$ cat config.mk
export PLATFORM = asap7
export DESIGN_NAME = dac_write_sequencer_flat
export DESIGN_NICKNAME = d
export VERILOG_FILES = /design/src/rtl/dac_write_sequencer_if.sv /design/src/rtl/dac_write_sequencer.sv /design/src/flat_wrapper.sv
export SDC_FILE = /design/constraint.sdc
export NUM_CORES = 1
export LEC_CHECK = 0
export BUFFER_PORTS_ARGS = -buffer_cell BUFx2_ASAP7_75t_R
export CORE_UTILIZATION = 60
export CORNER = TC
export DETAILED_ROUTE_END_ITERATION = 10
export PLACE_DENSITY_LB_ADDON = 0.3
export SYNTH_ARGS = -nofsm -noshare
export SYNTH_HDL_FRONTEND = slang
export SYNTH_SLANG_ARGS = --single-unit
$ cat constraint.sdc
# times in ps, capacitances in fF
create_clock -name clk -period 260 [get_ports clk]
set_input_delay 26 -clock clk [delete_from_list [all_inputs] [get_ports clk]]
set_output_delay 26 -clock clk [all_outputs]
set_load 5 [all_outputs]
$ cat src/rtl/dac_write_sequencer_if.sv
// Producer-side handshake plus DAC pin bundle for dac_write_sequencer.
// slave = sequencer view, master = producer/board view.
interface dac_write_sequencer_if;
    logic       s_valid;
    logic [7:0] s_data;
    logic       s_ch;
    logic       s_ready;
    logic       AB;
    logic       CS;
    logic       WR;
    logic       LDAC;
    logic [7:0] D;
    logic       busy;
    logic       wr_done;

    modport slave (
        input  s_valid, s_data, s_ch,
        output s_ready, AB, CS, WR, LDAC, D, busy, wr_done
    );

    modport master (
        output s_valid, s_data, s_ch,
        input  s_ready, AB, CS, WR, LDAC, D, busy, wr_done
    );
endinterface

$ cat src/rtl/dac_write_sequencer.sv
// Sample FIFO feeding a CS/WR/AB/D write-cycle generator for a dual 8-bit parallel DAC.
// Optional macro LDAC_SYNC_EN: hold LDAC high and pulse it low after each channel-B write.
//
// state  | meaning
// IDLE   | CS high; pop the FIFO head when one is queued
// SETUP  | CS low, AB/D stable, waiting SETUP_CYC before WR falls
// STROBE | WR low for WR_CYC cycles
// HOLD   | WR high, CS still low for HOLD_CYC cycles
// LOAD   | LDAC low for HOLD_CYC cycles after a channel-B write (LDAC_SYNC_EN only)
module dac_write_sequencer #(
    parameter int SETUP_CYC  = 2,
    parameter int WR_CYC     = 50,
    parameter int HOLD_CYC   = 30,
    parameter int FIFO_DEPTH = 4
) (
    input  logic                    clk,
    input  logic                    rst,
    dac_write_sequencer_if.slave    bus
);
    localparam int AW = $clog2(FIFO_DEPTH);
    localparam int CW = AW + 1;

    typedef enum logic [2:0] {
        ST_IDLE, ST_SETUP, ST_STROBE, ST_HOLD, ST_LOAD
    } state_t;

    logic [8:0]    mem_q [FIFO_DEPTH];
    logic [AW-1:0] wr_ptr_q, rd_ptr_q;
    logic [CW-1:0] count_q, count_d;
    logic          push, pop, s_ready;
    logic [8:0]    head;

    state_t        state_q, state_d;
    logic [7:0]    cnt_q, cnt_d;
    logic          cs_q, cs_d, wr_q, wr_d, ab_q, ab_d, done_q, done_d;
    logic [7:0]    d_q, d_d;

    // Full is judged from the registered count only, so a pop never frees a slot early.
    assign s_ready = (count_q != CW'(FIFO_DEPTH));
    assign push    = bus.s_valid && s_ready;
    assign pop     = (state_q == ST_IDLE) && (count_q != '0);
    assign head    = mem_q[rd_ptr_q];

    always_ff @(posedge clk) begin
        if (push) mem_q[wr_ptr_q] <= {bus.s_ch, bus.s_data};
    end

    always_comb begin
        count_d = count_q;
        case ({push, pop})
            2'b10:   count_d = count_q + CW'(1);
            2'b01:   count_d = count_q - CW'(1);
            default: count_d = count_q;
        endcase
    end

    always_ff @(posedge clk or negedge rst) begin
        if (!rst) begin
            wr_ptr_q <= '0;
            rd_ptr_q <= '0;
            count_q  <= '0;
        end else begin
            if (push) wr_ptr_q <= wr_ptr_q + AW'(1);
            if (pop)  rd_ptr_q <= rd_ptr_q + AW'(1);
            count_q <= count_d;
        end
    end

`ifdef LDAC_SYNC_EN
    logic ldac_q, ldac_d;
`endif

    always_ff @(posedge clk or negedge rst) begin
        if (!rst) begin
            state_q <= ST_IDLE;
            cnt_q   <= '0;
            cs_q    <= 1'b1;
            wr_q    <= 1'b1;
            ab_q    <= 1'b0;
            d_q     <= '0;
            done_q  <= 1'b0;
`ifdef LDAC_SYNC_EN
            ldac_q  <= 1'b1;
`endif
        end else begin
            state_q <= state_d;
            cnt_q   <= cnt_d;
            cs_q    <= cs_d;
            wr_q    <= wr_d;
            ab_q    <= ab_d;
            d_q     <= d_d;
            done_q  <= done_d;
`ifdef LDAC_SYNC_EN
            ldac_q  <= ldac_d;
`endif
        end
    end

    always_comb begin
        state_d = state_q;
        case (state_q)
            ST_IDLE:   if (pop) state_d = ST_SETUP;
            ST_SETUP:  if (cnt_q == 8'(SETUP_CYC - 1)) state_d = ST_STROBE;
            ST_STROBE: if (cnt_q == 8'(WR_CYC - 1))    state_d = ST_HOLD;
            ST_HOLD: begin
                if (cnt_q == 8'(HOLD_CYC - 1)) begin
`ifdef LDAC_SYNC_EN
                    state_d = ab_q ? ST_LOAD : ST_IDLE;
`else
                    state_d = ST_IDLE;
`endif
                end
            end
            ST_LOAD:   if (cnt_q == 8'(HOLD_CYC - 1)) state_d = ST_IDLE;
            default:   state_d = ST_IDLE;
        endcase
        cnt_d = (state_d != state_q || state_q == ST_IDLE) ? 8'd0 : cnt_q + 8'd1;
    end

    always_comb begin
        cs_d   = cs_q;
        wr_d   = wr_q;
        ab_d   = ab_q;
        d_d    = d_q;
        done_d = 1'b0;
`ifdef LDAC_SYNC_EN
        ldac_d = ldac_q;
`endif
        if (state_d != state_q) begin
            case (state_q)
                ST_IDLE: begin
                    cs_d = 1'b0;
                    ab_d = head[8];
                    d_d  = head[7:0];
                end
                ST_SETUP:  wr_d = 1'b0;
                ST_STROBE: wr_d = 1'b1;
                ST_HOLD: begin
                    cs_d   = 1'b1;
                    done_d = 1'b1;
`ifdef LDAC_SYNC_EN
                    if (ab_q) ldac_d = 1'b0;
`endif
                end
                ST_LOAD: begin
`ifdef LDAC_SYNC_EN
                    ldac_d = 1'b1;
`endif
                end
                default: ;
            endcase
        end
    end

    assign bus.s_ready = s_ready;
    assign bus.CS      = cs_q;
    assign bus.WR      = wr_q;
    assign bus.AB      = ab_q;
    assign bus.D       = d_q;
    assign bus.wr_done = done_q;
    assign bus.busy    = (state_q != ST_IDLE) || (count_q != '0);
`ifdef LDAC_SYNC_EN
    assign bus.LDAC    = ldac_q;
`else
    assign bus.LDAC    = 1'b0;
`endif
endmodule
$ cat src/flat_wrapper.sv
// flat-port wrapper written by rule: the top's interface ports become plain ports
module dac_write_sequencer_flat 
#(
    parameter int SETUP_CYC  = 2,
    parameter int WR_CYC     = 50,
    parameter int HOLD_CYC   = 30,
    parameter int FIFO_DEPTH = 4
)
  (clk, rst, bus_s_valid, bus_s_data, bus_s_ch, bus_s_ready, bus_AB, bus_CS, bus_WR, bus_LDAC, bus_D, bus_busy, bus_wr_done);
  dac_write_sequencer_if bus_i ();
  input  logic clk;
  input  logic rst;
  input wire logic [$bits(bus_i.s_valid)-1:0] bus_s_valid;
  input wire logic [$bits(bus_i.s_data)-1:0] bus_s_data;
  input wire logic [$bits(bus_i.s_ch)-1:0] bus_s_ch;
  output wire logic [$bits(bus_i.s_ready)-1:0] bus_s_ready;
  output wire logic [$bits(bus_i.AB)-1:0] bus_AB;
  output wire logic [$bits(bus_i.CS)-1:0] bus_CS;
  output wire logic [$bits(bus_i.WR)-1:0] bus_WR;
  output wire logic [$bits(bus_i.LDAC)-1:0] bus_LDAC;
  output wire logic [$bits(bus_i.D)-1:0] bus_D;
  output wire logic [$bits(bus_i.busy)-1:0] bus_busy;
  output wire logic [$bits(bus_i.wr_done)-1:0] bus_wr_done;
  assign bus_i.s_valid = bus_s_valid;
  assign bus_i.s_data = bus_s_data;
  assign bus_i.s_ch = bus_s_ch;
  assign bus_s_ready = bus_i.s_ready;
  assign bus_AB = bus_i.AB;
  assign bus_CS = bus_i.CS;
  assign bus_WR = bus_i.WR;
  assign bus_LDAC = bus_i.LDAC;
  assign bus_D = bus_i.D;
  assign bus_busy = bus_i.busy;
  assign bus_wr_done = bus_i.wr_done;
  dac_write_sequencer #(.SETUP_CYC(SETUP_CYC), .WR_CYC(WR_CYC), .HOLD_CYC(HOLD_CYC), .FIFO_DEPTH(FIFO_DEPTH)) u_core (.clk(clk), .rst(rst), .bus(bus_i));
endmodule
# After elaboration in Yosys (flattened, before gate mapping)
# Memory sizes are Yosys's and may differ from the RTL's. A register that Yosys moved wholly into a read port is not among the register bits.
# Cells that the tools add are included.
[word_totals]
word_cells = 53
output_inout_bits = 15
mem_bits_rw = 36
in_bits = 12
ff_bits = 21
memories = 1
[mem_list]
columns = ["memory", "words", "word_bits", "read_ports", "rd_ports_with_merged_regs", "wr", "line_no", "text"]
rows = [
  ["u_core.mem_q", 4, 9, 1, 1, 1, "dac_write_sequencer.sv:27", "logic [8:0] mem_q [FIFO_DEPTH];"],
]
[classes]
n_eq_ne = 11
reduce_logical = 15
add_sub_neg = 5
muxes = 13
[op_table]
columns = ["cell", "n"]
rows = [
  ["2-to-1 mux 3 bit", 4],
  ["case mux 3 bit (4 select lines)", 1],
  ["adder 8 x 1 -> 8 bit (second input constant)", 1],
  ["equality test 8 x 1 -> 1 bit (second input constant)", 1],
  ["equality test 8 x 5 -> 1 bit (second input constant)", 1],
  ["equality test 8 x 6 -> 1 bit (second input constant)", 1],
  ["2-to-1 mux 8 bit", 1],
  ["equality test 3 x 2 -> 1 bit (second input constant)", 2],
  ["case mux 3 bit (2 select lines)", 1],
  ["AND reduction 2 bit", 3],
  ["nonzero test 2 bit", 3],
  ["nonzero test 3 bit", 2],
  ["adder 2 x 1 -> 2 bit (second input constant)", 2],
  ["2-to-1 mux 1 bit", 4],
  ["case mux 1 bit (2 select lines)", 2],
  ["adder 3 x 1 -> 3 bit (second input constant)", 1],
  ["equality test 3 x 1 -> 1 bit (second input constant)", 1],
  ["equality test 3 bit (second input constant)", 1],
  ["zero test 3 bit", 1],
  ["inequality test 3 bit", 1],
  ["inequality test 3 bit (second input constant)", 1],
  ["subtractor 3 x 1 -> 3 bit (second input constant)", 1],
  ["equality test 2 x 1 -> 1 bit (second input constant)", 1],
  ["equality test 2 bit (second input constant)", 1],
  ["4 further kinds", 6],
]

# Logic depth before layout (Yosys ltp)
# Gate-level depths: netlist of run 1.
[depth]
depth_word = 7
ltp_mapped = 7
ltp_nobuf = 5

# Least setup slack after synthesis of run 1
# OpenSTA, ideal clock, no wires.
[synth_timing]
path_type = "flip-flop to flip-flop"
from = "reg u_core.cnt_q[1]"
to = "reg u_core.cnt_q[7]"
t_arrival_ps = 227.8
path_buffers = 0
stages_incl_launch_ff = 6
t_required_ps = 239.4
period_less_slack_ps = 248.3
slack_ps = 11.7
setup_time_ps = 20.6
cell_sequence = "DFFASRHQNx1 > OR4x2 > OR2x2 > OR3x1 > XNOR2x1 > NOR2x2"
[synth_between]
elab_chain_len = 6
elab_cells_between_ends = 11
cone_classes = "1 x add/sub; 4 x eq/ne; 5 x mux; 1 x reduce/logical"
[synth_rtl]
columns = ["element", "line_no", "text"]
rows = [
  ["start: declaration", "dac_write_sequencer.sv:34", "logic [7:0] cnt_q, cnt_d;"],
  ["start signal: assignment", "dac_write_sequencer.sv:87", "cnt_q <= cnt_d;"],
  ["equality test 8 x 1 -> 1 bit (tied with other cells)", "dac_write_sequencer.sv:103", "ST_SETUP: if (cnt_q == 8'(SETUP_CYC - 1)) state_d = ST_STROBE;"],
  ["2-to-1 mux 3 bit (on tied branches)", "n/a", ""],
  ["case mux 3 bit (4 select lines)", "dac_write_sequencer.sv:101", "case (state_q)"],
  ["inequality test 3 bit", "dac_write_sequencer.sv:117", "cnt_d = (state_d != state_q || state_q == ST_IDLE) ? 8'd0 : cnt_q + 8'd1;"],
  ["logical OR 1 bit", "dac_write_sequencer.sv:117", ""],
  ["2-to-1 mux 8 bit (*)", "dac_write_sequencer.sv:117", ""],
  ["via u_core.cnt_d[7]", "dac_write_sequencer.sv:34", ""],
]
# The timed path passes the listed nets; every way through them passes the cells marked *.
# A chain may end at the register's enable or synchronous reset.

# Worst setup path after layout of run 1
[layout_timing]
from = "reg u_core.state_q[0]"
to = "reg u_core.cnt_q[6]"
[layout_between]
elab_chain_len = 7
elab_cells_between_ends = 15
cone_classes = "5 x eq/ne; 6 x mux; 4 x reduce/logical"
[layout_rtl]
columns = ["element", "line_no", "text"]
rows = [
  ["start: declaration", "dac_write_sequencer.sv:33", "state_t state_q, state_d;"],
  ["start signal: assignment", "dac_write_sequencer.sv:86", "state_q <= state_d;"],
  ["zero test 3 bit", "dac_write_sequencer.sv:41, dac_write_sequencer.sv:101, dac_write_sequencer.sv:117", ""],
  ["logical AND 1 bit", "dac_write_sequencer.sv:41", "assign pop = (state_q == ST_IDLE) && (count_q != '0);"],
  ["2-to-1 mux 3 bit", "dac_write_sequencer.sv:102", "ST_IDLE: if (pop) state_d = ST_SETUP;"],
  ["case mux 3 bit (4 select lines)", "dac_write_sequencer.sv:101", ""],
  ["inequality test 3 bit", "dac_write_sequencer.sv:117", ""],
  ["logical OR 1 bit (*)", "dac_write_sequencer.sv:117", ""],
  ["2-to-1 mux 8 bit (*)", "dac_write_sequencer.sv:117", ""],
  ["via u_core.cnt_d[6]", "dac_write_sequencer.sv:34", ""],
]
# Marks and branches as above.

==> summary by stage, run 1 <==
Setup path
The maximum fanout count along the critical path is 8. The endpoint identified for the worst register-to-register timing path is u_core.cnt_q[6]$_DFF_PN0_. The arrival time at the worst endpoint is 300 ps. The most numerous cell on the critical path is AO31x2_ASAP7_75t_R.

The setup slack on the worst flop-to-flop path is 4 ps. The worst register-to-register path begins at u_core.state_q[0]$_DFF_PN0_. Broken down by cell family, the worst path's largest delay share belongs to flip-flops. Measured in cells, the most critical reg-to-reg path has a length of 5. The most critical setup path has its endpoint at u_core.cnt_q[6]$_DFF_PN0_. Traced cell by cell, the critical path runs through INVx1, NOR3x1, AO31x2, AO31x2, AOI21x1. The critical path endpoint category is a flop. The number of gates on the worst path with buffers counted is 5. The critical path in this run is classified as flop to flop.

The startpoint type of the worst setup path is a flop. The maximum single-stage delay on the critical path is 83 ps. The library cell contributing the largest single delay on the critical path is DFFASRHQNx1_ASAP7_75t_R. The critical path data required time is 304 ps. The source of the critical timing path is u_core.state_q[0]$_DFF_PN0_. Together, buffers and inverters on the worst path number 1.

Detailed routing
The vias per cell is 6.38. In this run, the number of DRC markers left after iteration 0 of detailed routing was 36. The routed wire length is 775 um. For this block, the via count after detailed routing is 3061. The first detailed-routing pass ran for 4 iterations. After detailed routing, the average wire length per cell comes to 1.61 um. For this run, design rule violations remaining after detail routing come to 0. The detail route stage leaves a number of antenna-violating nets equal to 0.

Clock network
The CTS root buffer is BUFx2_ASAP7_75t_R. For this design, the sink count on the clock tree is 66. The number of CTS-inserted buffers is 9. The clock transition at the registers of the reported paths is 35 ps.

The number of H-tree branching levels is 3. TritonCTS built the clock tree. Clock latency on the worst-skew pair, taken at its later pin, is 65 ps.

The maximum buffer depth of the clock tree is 2.

STA
The worst hold slack is 4.61 ps. Setup violations remaining at the end of the flow were counted as 0. Setup repair after global routing could not meet its margin everywhere.

The maximum clock rate is 3.91 GHz. At the pin with the least slew margin, the transition time is 112 ps. Between clock sinks in the finished design, the worst skew comes to 5.98 ps. The accumulated negative setup slack is 0 ps. The post-route clock period utilization is 0.983.

Headroom to the max-slew limit came out at 0.651. The final hold violation count is 0. The number of max-slew violations in the final report was 0.

The worst path needs 256 ps of the cycle, external delays included.

Power and ir drop
In this run the power density over the cells is 28600 nW/um^2. Summed over all nets, the switching power comes to 589 uW. The share of total power dissipated in combinational logic is 0.461.

Power comes to 1.59 mW. The share of total power dissipated in the clock network is 0.147. The sequential cell fraction of total power is 0.392.

The switching part of the total power is 0.372. The analysis attributes to cell leakage a power of 41.4 nW. The internal portion of the total power is 996 uW. The maximum vdd ir drop is 6.99 mV.

Floorplanning
The die outline area is 117 sq um. The floorplan has 32 rows. The starting density of the core is 0.619.

In this run the vertical extent of the chip is 10.8 um. The core region is 75.6 sq um. The number of top-level pins is 27.

From left edge to right edge, the die measures 10.8 um.

Min path
The tightest min-delay check is of the input port to asynchronous set/reset pin type.

GRT
The largest net degree at the start of global routing is 22. The number of global-route vias before repair is 2836. The total congestion overflow after global routing is 0.

The first global-routing pass estimated 1.28 mm of wire. Across every metal layer, demand over resource in global routing totals 0.0880.

Logic synthesis
The average footprint of a synthesized cell is 0.146 sq um. The count of state elements after synthesis is 66. After technology mapping, the gate count stands at 321.

After synthesis, the share of flip-flops with an asynchronous set or reset is 0.455. The most common flop cell mapped by yosys is DFFHQNx1_ASAP7_75t_R. The netlist area before placement is 46.8 sq um. For this run, the register share of the synthesized area comes to 0.468. The number of distinct library cell variants in the gate-level netlist after synthesis is 36. The number of synthesis warnings is 1.

Cells and area
From synthesis to final layout, the design area changed by 18.7%. The filler cell count in the final layout is 369. The number of antenna diodes in the final layout is 0. At the end of the flow the core is filled with cells to 0.735. The count of nets after finishing is 423. The share of final-layout standard cells stronger than drive strength 1 is 0.334.

Placed design
Buffers placed on the I/O ports in this run total 25. Detailed placement ended at an HPWL of 508 um. The global placement routability congestion is 0.540.

Run status
The flow ran to the end, and the final reports show no timing, DRC or antenna violations.

Job
The max-cap violation count is 0.
==> flip-flops by register name (all words and copies together) (netlist names) <==
| name | flops |
|---|---|
| u_core.cnt_q | 8 |
| u_core.bus.AB | 1 |
| u_core.bus.wr_done | 1 |
| u_core.mem_q | 36 |
| u_core.state_q | 3 |
| u_core.bus.WR | 1 |
| u_core.count_q | 3 |
| u_core.rd_ptr_q | 2 |
| u_core.wr_ptr_q | 2 |
| u_core.bus.CS | 1 |
| u_core.bus.D | 8 |
==> layout by cell type, fill, tap and decap left out, types with 2 or more instances in the layout <==
cell type / netlist / layout
AND2x4_ASAP7_75t_R: 2 / 2
NAND3x1_ASAP7_75t_R: 2 / 2
BUFx2_ASAP7_75t_R: 6 / 56
DFFHQNx1_ASAP7_75t_R: 36 / 36
INVx1_ASAP7_75t_R: 23 / 23
BUFx3_ASAP7_75t_R: 5 / 15
BUFx6f_ASAP7_75t_R: 5 / 5
XNOR2x2_ASAP7_75t_R: 11 / 11
OR3x1_ASAP7_75t_R: 14 / 14
AND4x1_ASAP7_75t_R: 5 / 5
OA211x2_ASAP7_75t_R: 4 / 4
NOR2x1_ASAP7_75t_R: 42 / 42
BUFx10_ASAP7_75t_R: 0 / 2
TIEHIx1_ASAP7_75t_R: 1 / 30
OR2x2_ASAP7_75t_R: 3 / 3
OA21x2_ASAP7_75t_R: 6 / 6
OAI21x1_ASAP7_75t_R: 8 / 8
AND5x2_ASAP7_75t_R: 2 / 2
NAND2x1_ASAP7_75t_R: 18 / 18
AO21x1_ASAP7_75t_R: 46 / 46
NOR3x1_ASAP7_75t_R: 2 / 2
AO221x1_ASAP7_75t_R: 4 / 4
AND2x2_ASAP7_75t_R: 15 / 15
AOI21x1_ASAP7_75t_R: 10 / 10
INVx2_ASAP7_75t_R: 3 / 3
AO31x2_ASAP7_75t_R: 3 / 3
DFFASRHQNx1_ASAP7_75t_R: 30 / 30
AND3x1_ASAP7_75t_R: 6 / 5
==> worst min-delay path, cell delays in order <==
cell and delay, ps:
BUFx2_ASAP7_75t_R 13, BUFx2_ASAP7_75t_R 15, BUFx2_ASAP7_75t_R 15, BUFx2_ASAP7_75t_R 32
==> per-stage QoR <==
| stage | cell area, sq um | setup slack [ps] | cells |
|---|---|---|---|
| after floorplan | 48.0 | 11.7 | 350 |
| after global placement | 51.5 | 15.5 | 438 |
| after detailed placement | 51.5 | 10.5 | 438 |
| after CTS | 55.3 | 2.28 | 477 |
| after global routing | 55.5 | -2.48 | 480 |
| final | 55.5 | 4.30 | 480 |
==> worst min-delay path by stage <==
| stage | from | endpoint | slack [ps] | cells after the start |
|---|---|---|---|---|
| 6_report | rst | u_core.cnt_q[5]$_DFF_PN0_ | 5 | 4 |
| 5_1_grt | rst | u_core.cnt_q[5]$_DFF_PN0_ | 2 | 4 |
| 3_5_place_dp | rst | u_core.wr_ptr_q[0]$_DFFE_PN0P_ | 54 | 1 |
| 2_1_floorplan | rst | u_core.bus.CS$_DFFE_PN1P_ | -0.7 | 0 |
| 3_3_place_gp | rst | u_core.wr_ptr_q[0]$_DFFE_PN0P_ | 53 | 1 |
| 4_1_cts | bus_s_data[5] | u_core.mem_q[3][5]$_DFFE_PP_ | 0.5 | 3 |
==> metal layers <==
layer,wire length (um),vias up,track usage
M7,0,-,0
M4,74,29,0.0255
M3,388,165,0.179
M2,286,1657,0.194
M5,26,0,0.0320
M6,0,0,0
M1,-,1210,-
==> cells by family (layout without fill, tap and decap cells) <==
logic type / count (synthesis) / in the layout / share of synthesized area
simple gates: 116 / 116 / 0.240
compound gates: 82 / 82 / 0.184
flops: 66 / 66 / 0.468
buf+inv: 43 / 109 / 0.0652
xor+xnor: 12 / 12 / 0.0415
other cells: 2 / 31 / 0.00187
==> what timing repair did <==
item / in CTS / in global routing
hold endpoints to repair: 64 / 8
pin swaps: 1 / 2
setup buffers: 2 / 1
hold buffers: 21 / 2
cloned: 0 / 0
endpoints found under the setup margin: 1 / 6
gates resized for setup: 2 / 1
==> cell usage after synthesis (4+ instances only) <==
master | instances | share of area
AND3x1_ASAP7_75t_R | 6 | 0.011
DFFHQNx1_ASAP7_75t_R | 36 | 0.22
OR3x1_ASAP7_75t_R | 14 | 0.026
AND2x2_ASAP7_75t_R | 15 | 0.028
INVx1_ASAP7_75t_R | 23 | 0.022
OA211x2_ASAP7_75t_R | 4 | 0.010
AO21x1_ASAP7_75t_R | 46 | 0.086
AOI21x1_ASAP7_75t_R | 10 | 0.025
OAI21x1_ASAP7_75t_R | 8 | 0.020
AO221x1_ASAP7_75t_R | 4 | 0.012
BUFx2_ASAP7_75t_R | 6 | 0.0094
AND4x1_ASAP7_75t_R | 5 | 0.011
BUFx6f_ASAP7_75t_R | 5 | 0.016
XNOR2x2_ASAP7_75t_R | 11 | 0.038
NAND2x1_ASAP7_75t_R | 18 | 0.034
NOR2x1_ASAP7_75t_R | 42 | 0.079
BUFx3_ASAP7_75t_R | 5 | 0.0094
DFFASRHQNx1_ASAP7_75t_R | 30 | 0.24
OA21x2_ASAP7_75t_R | 6 | 0.013
==> area by class of cell <==
class                      count  area, sq um  share of cell area
tie                           31         1.36              0.0244
clock buffer                  13         1.62              0.0291
inverter                      26         1.18              0.0213
multi-input combinational    210         21.9               0.394
timing repair buffer          67         5.47              0.0985
tap                           64         1.87              0.0336
clock inverter                 3        0.292             0.00525
sequential                    66         21.9               0.394
==> power by group through the flow <==
| stage | logic [mW] | registers, mW | clock network (mW) |
|---|---|---|---|
| 2_1_floorplan | 0.621 | 0.626 | 0 |
| 3_3_place_gp | 0.700 | 0.634 | 0 |
| 3_5_place_dp | 0.706 | 0.637 | 0 |
| 4_1_cts | 0.727 | 0.621 | 0.234 |
| 5_1_grt | 0.763 | 0.630 | 0.244 |
| 6_report | 0.731 | 0.622 | 0.233 |
(Power assumes the default switching activity.)
==> run 2: changes to the inputs <==
--- a/config.mk
+++ b/config.mk
@@ -9,6 +9,7 @@
 export CORE_UTILIZATION = 60
 export CORNER = TC
 export DETAILED_ROUTE_END_ITERATION = 10
+export MAX_ROUTING_LAYER = M5
 export PLACE_DENSITY_LB_ADDON = 0.3
 export SYNTH_ARGS = -nofsm -noshare
 export SYNTH_HDL_FRONTEND = slang
==> summary by stage, run 2 (synthesis gave the netlist of run 1 again) <==
STA
The final worst slack is 5.02 ps (was 4.30 ps). The final hold violation count is 0 (unchanged). The worst-margin pin slew was 112 ps (about the same). The post-route clock period utilization is 0.981 (was 0.983). The final period demand of the worst path was 255 ps (was 256 ps). The max-slew headroom at the worst pin came to 0.651 (about the same). The number of max-slew violations in the final report is 0 (unchanged). The setup-violating endpoint count in the final report is 0 (unchanged). Unrepaired setup endpoints after global routing: true (unchanged). The maximum clock rate came to 3.92 GHz (was 3.91 GHz).

The post-route clock skew came to 5.54 ps (was 5.98 ps).

Job
The max-cap violation count was 0 (unchanged).

Power and ir drop
The total power draw is 1.66 mW (was 1.59 mW). The standby leakage power is 42.4 nW (was 41.4 nW). The total power density per cell area is 29500 nW/um^2 (was 28600 nW/um^2).

The maximum vdd ir drop is 7.04 mV (was 6.99 mV).

Clock network
The clock sink total is 66 (unchanged). The CTS root buffer was BUFx2_ASAP7_75t_R (unchanged). The maximum buffer depth of the clock tree came to 2 (unchanged). The number of CTS-inserted buffers is 9 (unchanged). The number of H-tree branching levels was 3 (unchanged).

The clock transition at the registers of the reported paths is 36 ps (was 35 ps). The latest clock arrival within the worst-skew pair was 64 ps (was 65 ps). The TritonCTS clock tree is done (unchanged).

Floorplanning
The die outline area came to 117 sq um (unchanged). The number of top-level pins is 27 (unchanged). The core outline area is 75.6 sq um (unchanged). The number of placement rows is 32 (unchanged). The floorplan die width is 10.8 um (unchanged). The starting density of the core is 0.619 (unchanged). The die height is 10.8 um (unchanged).

Cells and area
The flip-flop count of the largest register, all copies and words added is 36 (unchanged). The antenna cell count is 0 (unchanged). Commonest cells after routing, fill and taps aside: BUFx2_ASAP7_75t_R, AO21x1_ASAP7_75t_R, NOR2x1_ASAP7_75t_R (unchanged). The most common cell after layout, fill and taps aside is BUFx2_ASAP7_75t_R (unchanged). The register containing the most flip-flops in the final layout is u_core.mem_q (unchanged). The synthesis-to-finish area growth is 20.5% (was 18.7%). The filler cell count in the final layout is 362 (was 369). The share of final-layout standard cells stronger than drive strength 1 is 0.339 (was 0.334). The count of nets after finishing is 426 (was 423).

Setup path
The critical path endpoint category is an output pin (was flop). The cell type group with the largest total delay on the critical path is flip-flops (unchanged). The startpoint type of the worst setup path is a flop (unchanged). The library cell contributing the largest single delay on the critical path is DFFASRHQNx1_ASAP7_75t_R (unchanged). The maximum fanout count along the critical path was 5 (was 8). The critical path data required time came to 234 ps (was 304 ps). Cell Chain, Critical Path: AND3x4, NAND2x1, BUFx3 (was INVx1, NOR3x1, AO31x2, AO31x2, AOI21x1).

The source of the worst register-to-register timing path is u_core.state_q[2]$_DFF_PN0_ (was u_core.state_q[0]$_DFF_PN0_). The source of the critical timing path is u_core.state_q[1]$_DFF_PN0_ (was u_core.state_q[0]$_DFF_PN0_). The maximum single-stage delay on the critical path was 86 ps (was 83 ps). The arrival time at the worst endpoint is 229 ps (was 300 ps). The worst setup path category is flop to output pin (was flop to flop). The critical path buffer and inverter count is 1 (unchanged).

Detailed routing
The violation count after the first detailed-routing iteration was 51 (was 36). The residual DRC count was 0 (unchanged). The final antenna-violating net count is 0 (unchanged). The post-detailed-route wirelength per cell is 1.61 um (about the same).

The number of iterations in the first detailed-routing pass was 3 (was 4). The number of vias after detailed routing is 3010 (was 3061). The vias per cell is 6.23 (was 6.38). The routed wire length is 776 um (was 775 um).

Placed design
The global placement routability congestion was 0.569 (was 0.540). The count of buffers inserted at the top-level ports was 25 (unchanged). The final HPWL from detailed placement is 510 um (was 508 um).

The post-place setup slack is 13.0 ps (was 10.5 ps).

GRT
The total track usage is 0.113 (was 0.0880). The largest net degree at the start of global routing was 25 (was 22). The total congestion overflow after global routing is 0 (unchanged). The global-route wire length before repair is 1.28 mm (about the same). The number of global-route vias before repair is 2863 (was 2836).

Min path
The path category of the worst min-delay check is input port to asynchronous set/reset pin (unchanged).

Run status
Result of the run: finished, final reports clean (unchanged).
[run 2: cell count changes in the layout (fill, tap and decap cells not counted), sizes merged]
cell | before | now
INV | 29 | 27
BUF | 80 | 85
[run 2: area by class of cell]
class                           count  area [sq um]  area share
Tie cell                           31          1.36      0.0241
Clock inverter                      1         0.117     0.00207
Multi-Input combinational cell    210          21.9       0.388
Sequential cell                    66          21.9       0.388
Clock buffer                       15          2.49      0.0443
Inverter                           26          1.18      0.0210
Timing Repair Buffer               70          5.58      0.0991
Tap cell                           64          1.87      0.0331
[run 2: where the power goes]
group,total [mW],leakage (nW),internal [mW],switching [mW]
registers,0.624,13.2,0.510,0.114
clock network,0.306,3.67,0.190,0.116
logic,0.733,25.6,0.373,0.360
[run 2: worst reg2reg max path, delay by kind of cell (launching register included)]
kind                   cells  stage delay [ps]
flip-flops                 1               85
AO/OA/AOI/OAI              2               71
AND/OR/NAND/NOR            2               58
buffers and inverters      1               33
[run 2: layer usage]
layer  wire length, um  global-route usage  vias to the layer above  part of all wire
M1                   -                   -                     1217                 -
M2                 290               0.196                     1622              0.37
M3                 393               0.178                      144              0.51
M4                  70              0.0241                       27             0.090
M5                  21              0.0261                        0             0.027
M6                   0                   -                        0                 0
M7                   0                   -                        -                 0
[run 2: through the flow]
step	cell area, sq um	util	TNS, ps	std cells	hold slack, ps
after floorplan	48.0	-	0	350	-0.668
after global placement	51.4	0.680	0	438	53.2
after detailed placement	51.4	0.680	0	438	52.4
after CTS	55.7	0.737	0	477	0.0851
after global routing	56.3	0.745	-3.92	483	0.477
final	56.3	0.745	0	483	1.69
[run 2: path summary, 6_finish.rpt]
check / to / slack, ps / cells past startpoint
max in group asynchronous: u_core.cnt_q[5]$_DFF_PN0_ / 170 / 5
setup / recovery: bus_busy / 5 / 3
setup reg to reg: u_core.cnt_q[4]$_DFF_PN0_ / 7 / 5
hold / removal: u_core.bus.AB$_DFFE_PN0P_ / 2 / 4
hold reg to reg: u_core.bus.WR$_DFFE_PN1P_ / 55 / 1
min in group clk: u_core.wr_ptr_q[0]$_DFFE_PN0P_ / 9 / 3
[run 2: timing repair]
| action | in CTS | in global routing |
|---|---|---|
| hold buffers | 22 | 3 |
| pin swaps | 0 | 4 |
| gates resized for setup | 1 | 2 |
| hold endpoints to repair | 64 | 12 |
| setup buffers | 1 | 3 |
| endpoints found under the setup margin | 1 | 7 |
==> run 3: changes to the inputs <==
--- a/config.mk
+++ b/config.mk
@@ -11,6 +11,7 @@
 export DETAILED_ROUTE_END_ITERATION = 10
 export MAX_ROUTING_LAYER = M5
 export PLACE_DENSITY_LB_ADDON = 0.3
+export SETUP_SLACK_MARGIN = 20.0
 export SYNTH_ARGS = -nofsm -noshare
 export SYNTH_HDL_FRONTEND = slang
 export SYNTH_SLANG_ARGS = --single-unit
==> constraint.sdc (replaced) <==
# times in ps, capacitances in fF
create_clock -name clk -period 260 [get_ports clk]
set_input_delay 13 -clock clk [delete_from_list [all_inputs] [get_ports clk]]
set_output_delay 13 -clock clk [all_outputs]
set_load 5 [all_outputs]
==> summary by stage, run 3 (synthesis gave the netlist of run 1 again) <==
Floorplanning
The die height is 10.8 um (unchanged). The starting density of the core is 0.619 (unchanged). The die outline area was 117 sq um (unchanged). The floorplan die width is 10.8 um (unchanged). The number of placement rows came to 32 (unchanged).

The core outline area is 75.6 sq um (unchanged). The number of top-level pins came to 27 (unchanged).

STA
The final hold violation count is 0 (unchanged). Unrepaired setup endpoints after global routing: true (unchanged). The post-route clock skew is 6.06 ps (was 5.54 ps). The final period demand of the worst path is 247 ps (was 255 ps).

The number of max-slew violations in the final report came to 0 (unchanged). The post-route clock period utilization came to 0.952 (was 0.981). The final worst slack came to 12.5 ps (was 5.02 ps). The accumulated negative setup slack is 0 ps (unchanged). The max-slew headroom at the worst pin came to 0.655 (was 0.651). The worst-margin pin slew is 110 ps (was 112 ps). The maximum clock rate is 4.04 GHz (was 3.92 GHz).

The setup-violating endpoint count in the final report came to 0 (unchanged).

Clock network
The latest clock arrival within the worst-skew pair is 64 ps (about the same). The maximum buffer depth of the clock tree is 2 (unchanged). The number of CTS-inserted buffers came to 9 (unchanged). The clock sink total is 66 (unchanged). The TritonCTS clock tree is done (unchanged). The clock transition at the registers of the reported paths is 34 ps (was 36 ps).

The number of H-tree branching levels is 3 (unchanged). The CTS root buffer is BUFx2_ASAP7_75t_R (unchanged).

Setup path
The critical register-to-register path endpoint was u_core.count_q[1]$_DFFE_PN0P_ (was u_core.cnt_q[4]$_DFF_PN0_). The critical path data required time is 306 ps (was 234 ps). The maximum fanout count along the critical path is 7 (was 5). The critical path endpoint category is a flop (was output pin). The arrival time at the worst endpoint is 293 ps (was 229 ps). The setup slack on the worst flop-to-flop path is 13 ps (was 7 ps). The worst setup path category is flop to flop (was flop to output pin). The startpoint type of the worst setup path is a flop (unchanged). The length in cells of the worst reg-to-reg path is 5 (unchanged). The source of the worst register-to-register timing path is u_core.count_q[0]$_DFFE_PN0P_ (was u_core.state_q[2]$_DFF_PN0_). The source of the critical timing path is u_core.count_q[0]$_DFFE_PN0P_ (was u_core.state_q[1]$_DFF_PN0_). The capture point of the worst path is u_core.count_q[1]$_DFFE_PN0P_ (was bus_busy).

Cells and area
The register containing the most flip-flops in the final layout was u_core.mem_q (unchanged). The share of final-layout standard cells stronger than drive strength 1 is 0.382 (was 0.339). Commonest cells after routing, fill and taps aside: BUFx2_ASAP7_75t_R, AO21x1_ASAP7_75t_R, NOR2x1_ASAP7_75t_R (unchanged). The flip-flop count of the largest register, all copies and words added was 36 (unchanged). The most common cell after layout, fill and taps aside is BUFx2_ASAP7_75t_R (unchanged).

The synthesis-to-finish area growth was 23.3% (was 20.5%). The antenna cell count was 0 (unchanged). The count of nets after finishing is 447 (was 426).

Job
The max-cap violation count is 0 (unchanged).

Run status
Result of the run: finished, final reports clean (unchanged).

Detailed routing
The routed wire length is 859 um (was 776 um). The number of vias after detailed routing was 3149 (was 3010). The vias per cell was 6.25 (was 6.23). The post-detailed-route wirelength per cell was 1.70 um (was 1.61 um). The residual DRC count came to 0 (unchanged).

The violation count after the first detailed-routing iteration is 90 (was 51). The number of iterations in the first detailed-routing pass is 4 (was 3). The routed wire length on M3 was 432 um (was 393 um). The final antenna-violating net count is 0 (unchanged).

The sum of routed wire segments on M2 is 320 um (was 290 um). The sum of M4 wire segment lengths after detailed routing came to 75 um (was 70 um).

GRT
The total track usage is 0.118 (was 0.113). The number of global-route vias before repair came to 3067 (was 2863). The global-route wire length before repair is 1.34 mm (was 1.28 mm). The largest net degree at the start of global routing was 19 (was 25). The total congestion overflow after global routing came to 0 (unchanged).

Power and ir drop
The standby leakage power is 44.6 nW (was 42.4 nW). The total power density per cell area is 27800 nW/um^2 (was 29500 nW/um^2). The maximum vdd ir drop is 6.58 mV (was 7.04 mV).

Placed design
The post-place setup slack came to 12.7 ps (was 13.0 ps). The count of buffers inserted at the top-level ports is 25 (unchanged). The global placement routability congestion is 0.555 (was 0.569). The final HPWL from detailed placement is 539 um (was 510 um).

Min path
The path category of the worst min-delay check is input port to flop (was input port to asynchronous set/reset pin). Counting instances, the worst hold path has a depth of 4.
[run 3: cell count changes in the layout (fill, tap and decap cells not counted), moves of 3 or more]
cell	previous run	this run
BUFx2_ASAP7_75t_R	58	61
BUFx6f_ASAP7_75t_R	3	7
BUFx3_ASAP7_75t_R	18	31
BUFx24_ASAP7_75t_R	3	0
INVx3_ASAP7_75t_R	0	5
[run 3: where the power goes]
| part | switching [mW] | internal (mW) |
|---|---|---|
| registers | 0.118 | 0.510 |
| logic | 0.382 | 0.416 |
| clock network | 0.109 | 0.0675 |
[run 3: worst min path at each step]
| stage | startpoint | to | slack (ps) |
|---|---|---|---|
| after global routing | bus_s_data[0] | u_core.mem_q[0][0]$_DFFE_PP_ | 0.4 |
| after CTS | bus_s_data[2] | u_core.mem_q[1][2]$_DFFE_PP_ | 0.6 |
| after detailed placement | rst | u_core.cnt_q[4]$_DFF_PN0_ | 26 |
| after floorplan | rst | u_core.bus.CS$_DFFE_PN1P_ | -14 |
| final | bus_s_data[1] | u_core.mem_q[3][1]$_DFFE_PP_ | 4 |
| after global placement | rst | u_core.cnt_q[6]$_DFF_PN0_ | 25 |
[run 3: cell type report]
class                           instances  area [sq um]
Inverter                               26          1.21
Fill cell                             351          17.9
Timing Repair Buffer                   91          7.68
Tap cell                               64          1.87
Sequential cell                        66          21.9
Clock inverter                          4         0.292
Tie cell                               31          1.36
Multi-Input combinational cell        210          22.3
Clock buffer                           12          1.05
[run 3: stage by stage]
step	cell area [sq um]	hold WS (ps)	util	std cells	total power, mW
2_1_floorplan	48.2	-13.7	-	350	1.25
3_3_place_gp	51.6	24.8	0.682	439	1.33
3_5_place_dp	51.6	25.5	0.682	439	1.35
4_1_cts	55.9	0.644	0.740	490	1.55
5_1_grt	57.7	0.424	0.763	504	1.65
6_report	57.7	3.70	0.763	504	1.60
[run 3: worst max-delay path, stage by stage (launching register included)]
cell and delay [ps]:
DFFASRHQNx1_ASAP7_75t_R 81, AND3x2_ASAP7_75t_R 34, OR2x2_ASAP7_75t_R 38, OR3x1_ASAP7_75t_R 35, NAND2x1_ASAP7_75t_R 16, XNOR2x2_ASAP7_75t_R 25
[run 3: repair_timing]
action	in CTS	in global routing
pin swaps	10	9
gates cloned	0	4
hold endpoints to repair	67	11
endpoints found under the setup margin	24	40
hold buffers	23	4
setup buffers	12	6
gates resized for setup	5	16
[run 3: metal layers]
metal / share of wire / vias to the layer above / track usage
M1: - / 1258 / -
M2: 0.37 / 1697 / 0.197
M3: 0.50 / 163 / 0.190
M4: 0.087 / 31 / 0.0216
M5: 0.036 / 0 / 0.0342
M6: 0 / 0 / -
M7: 0 / - / -
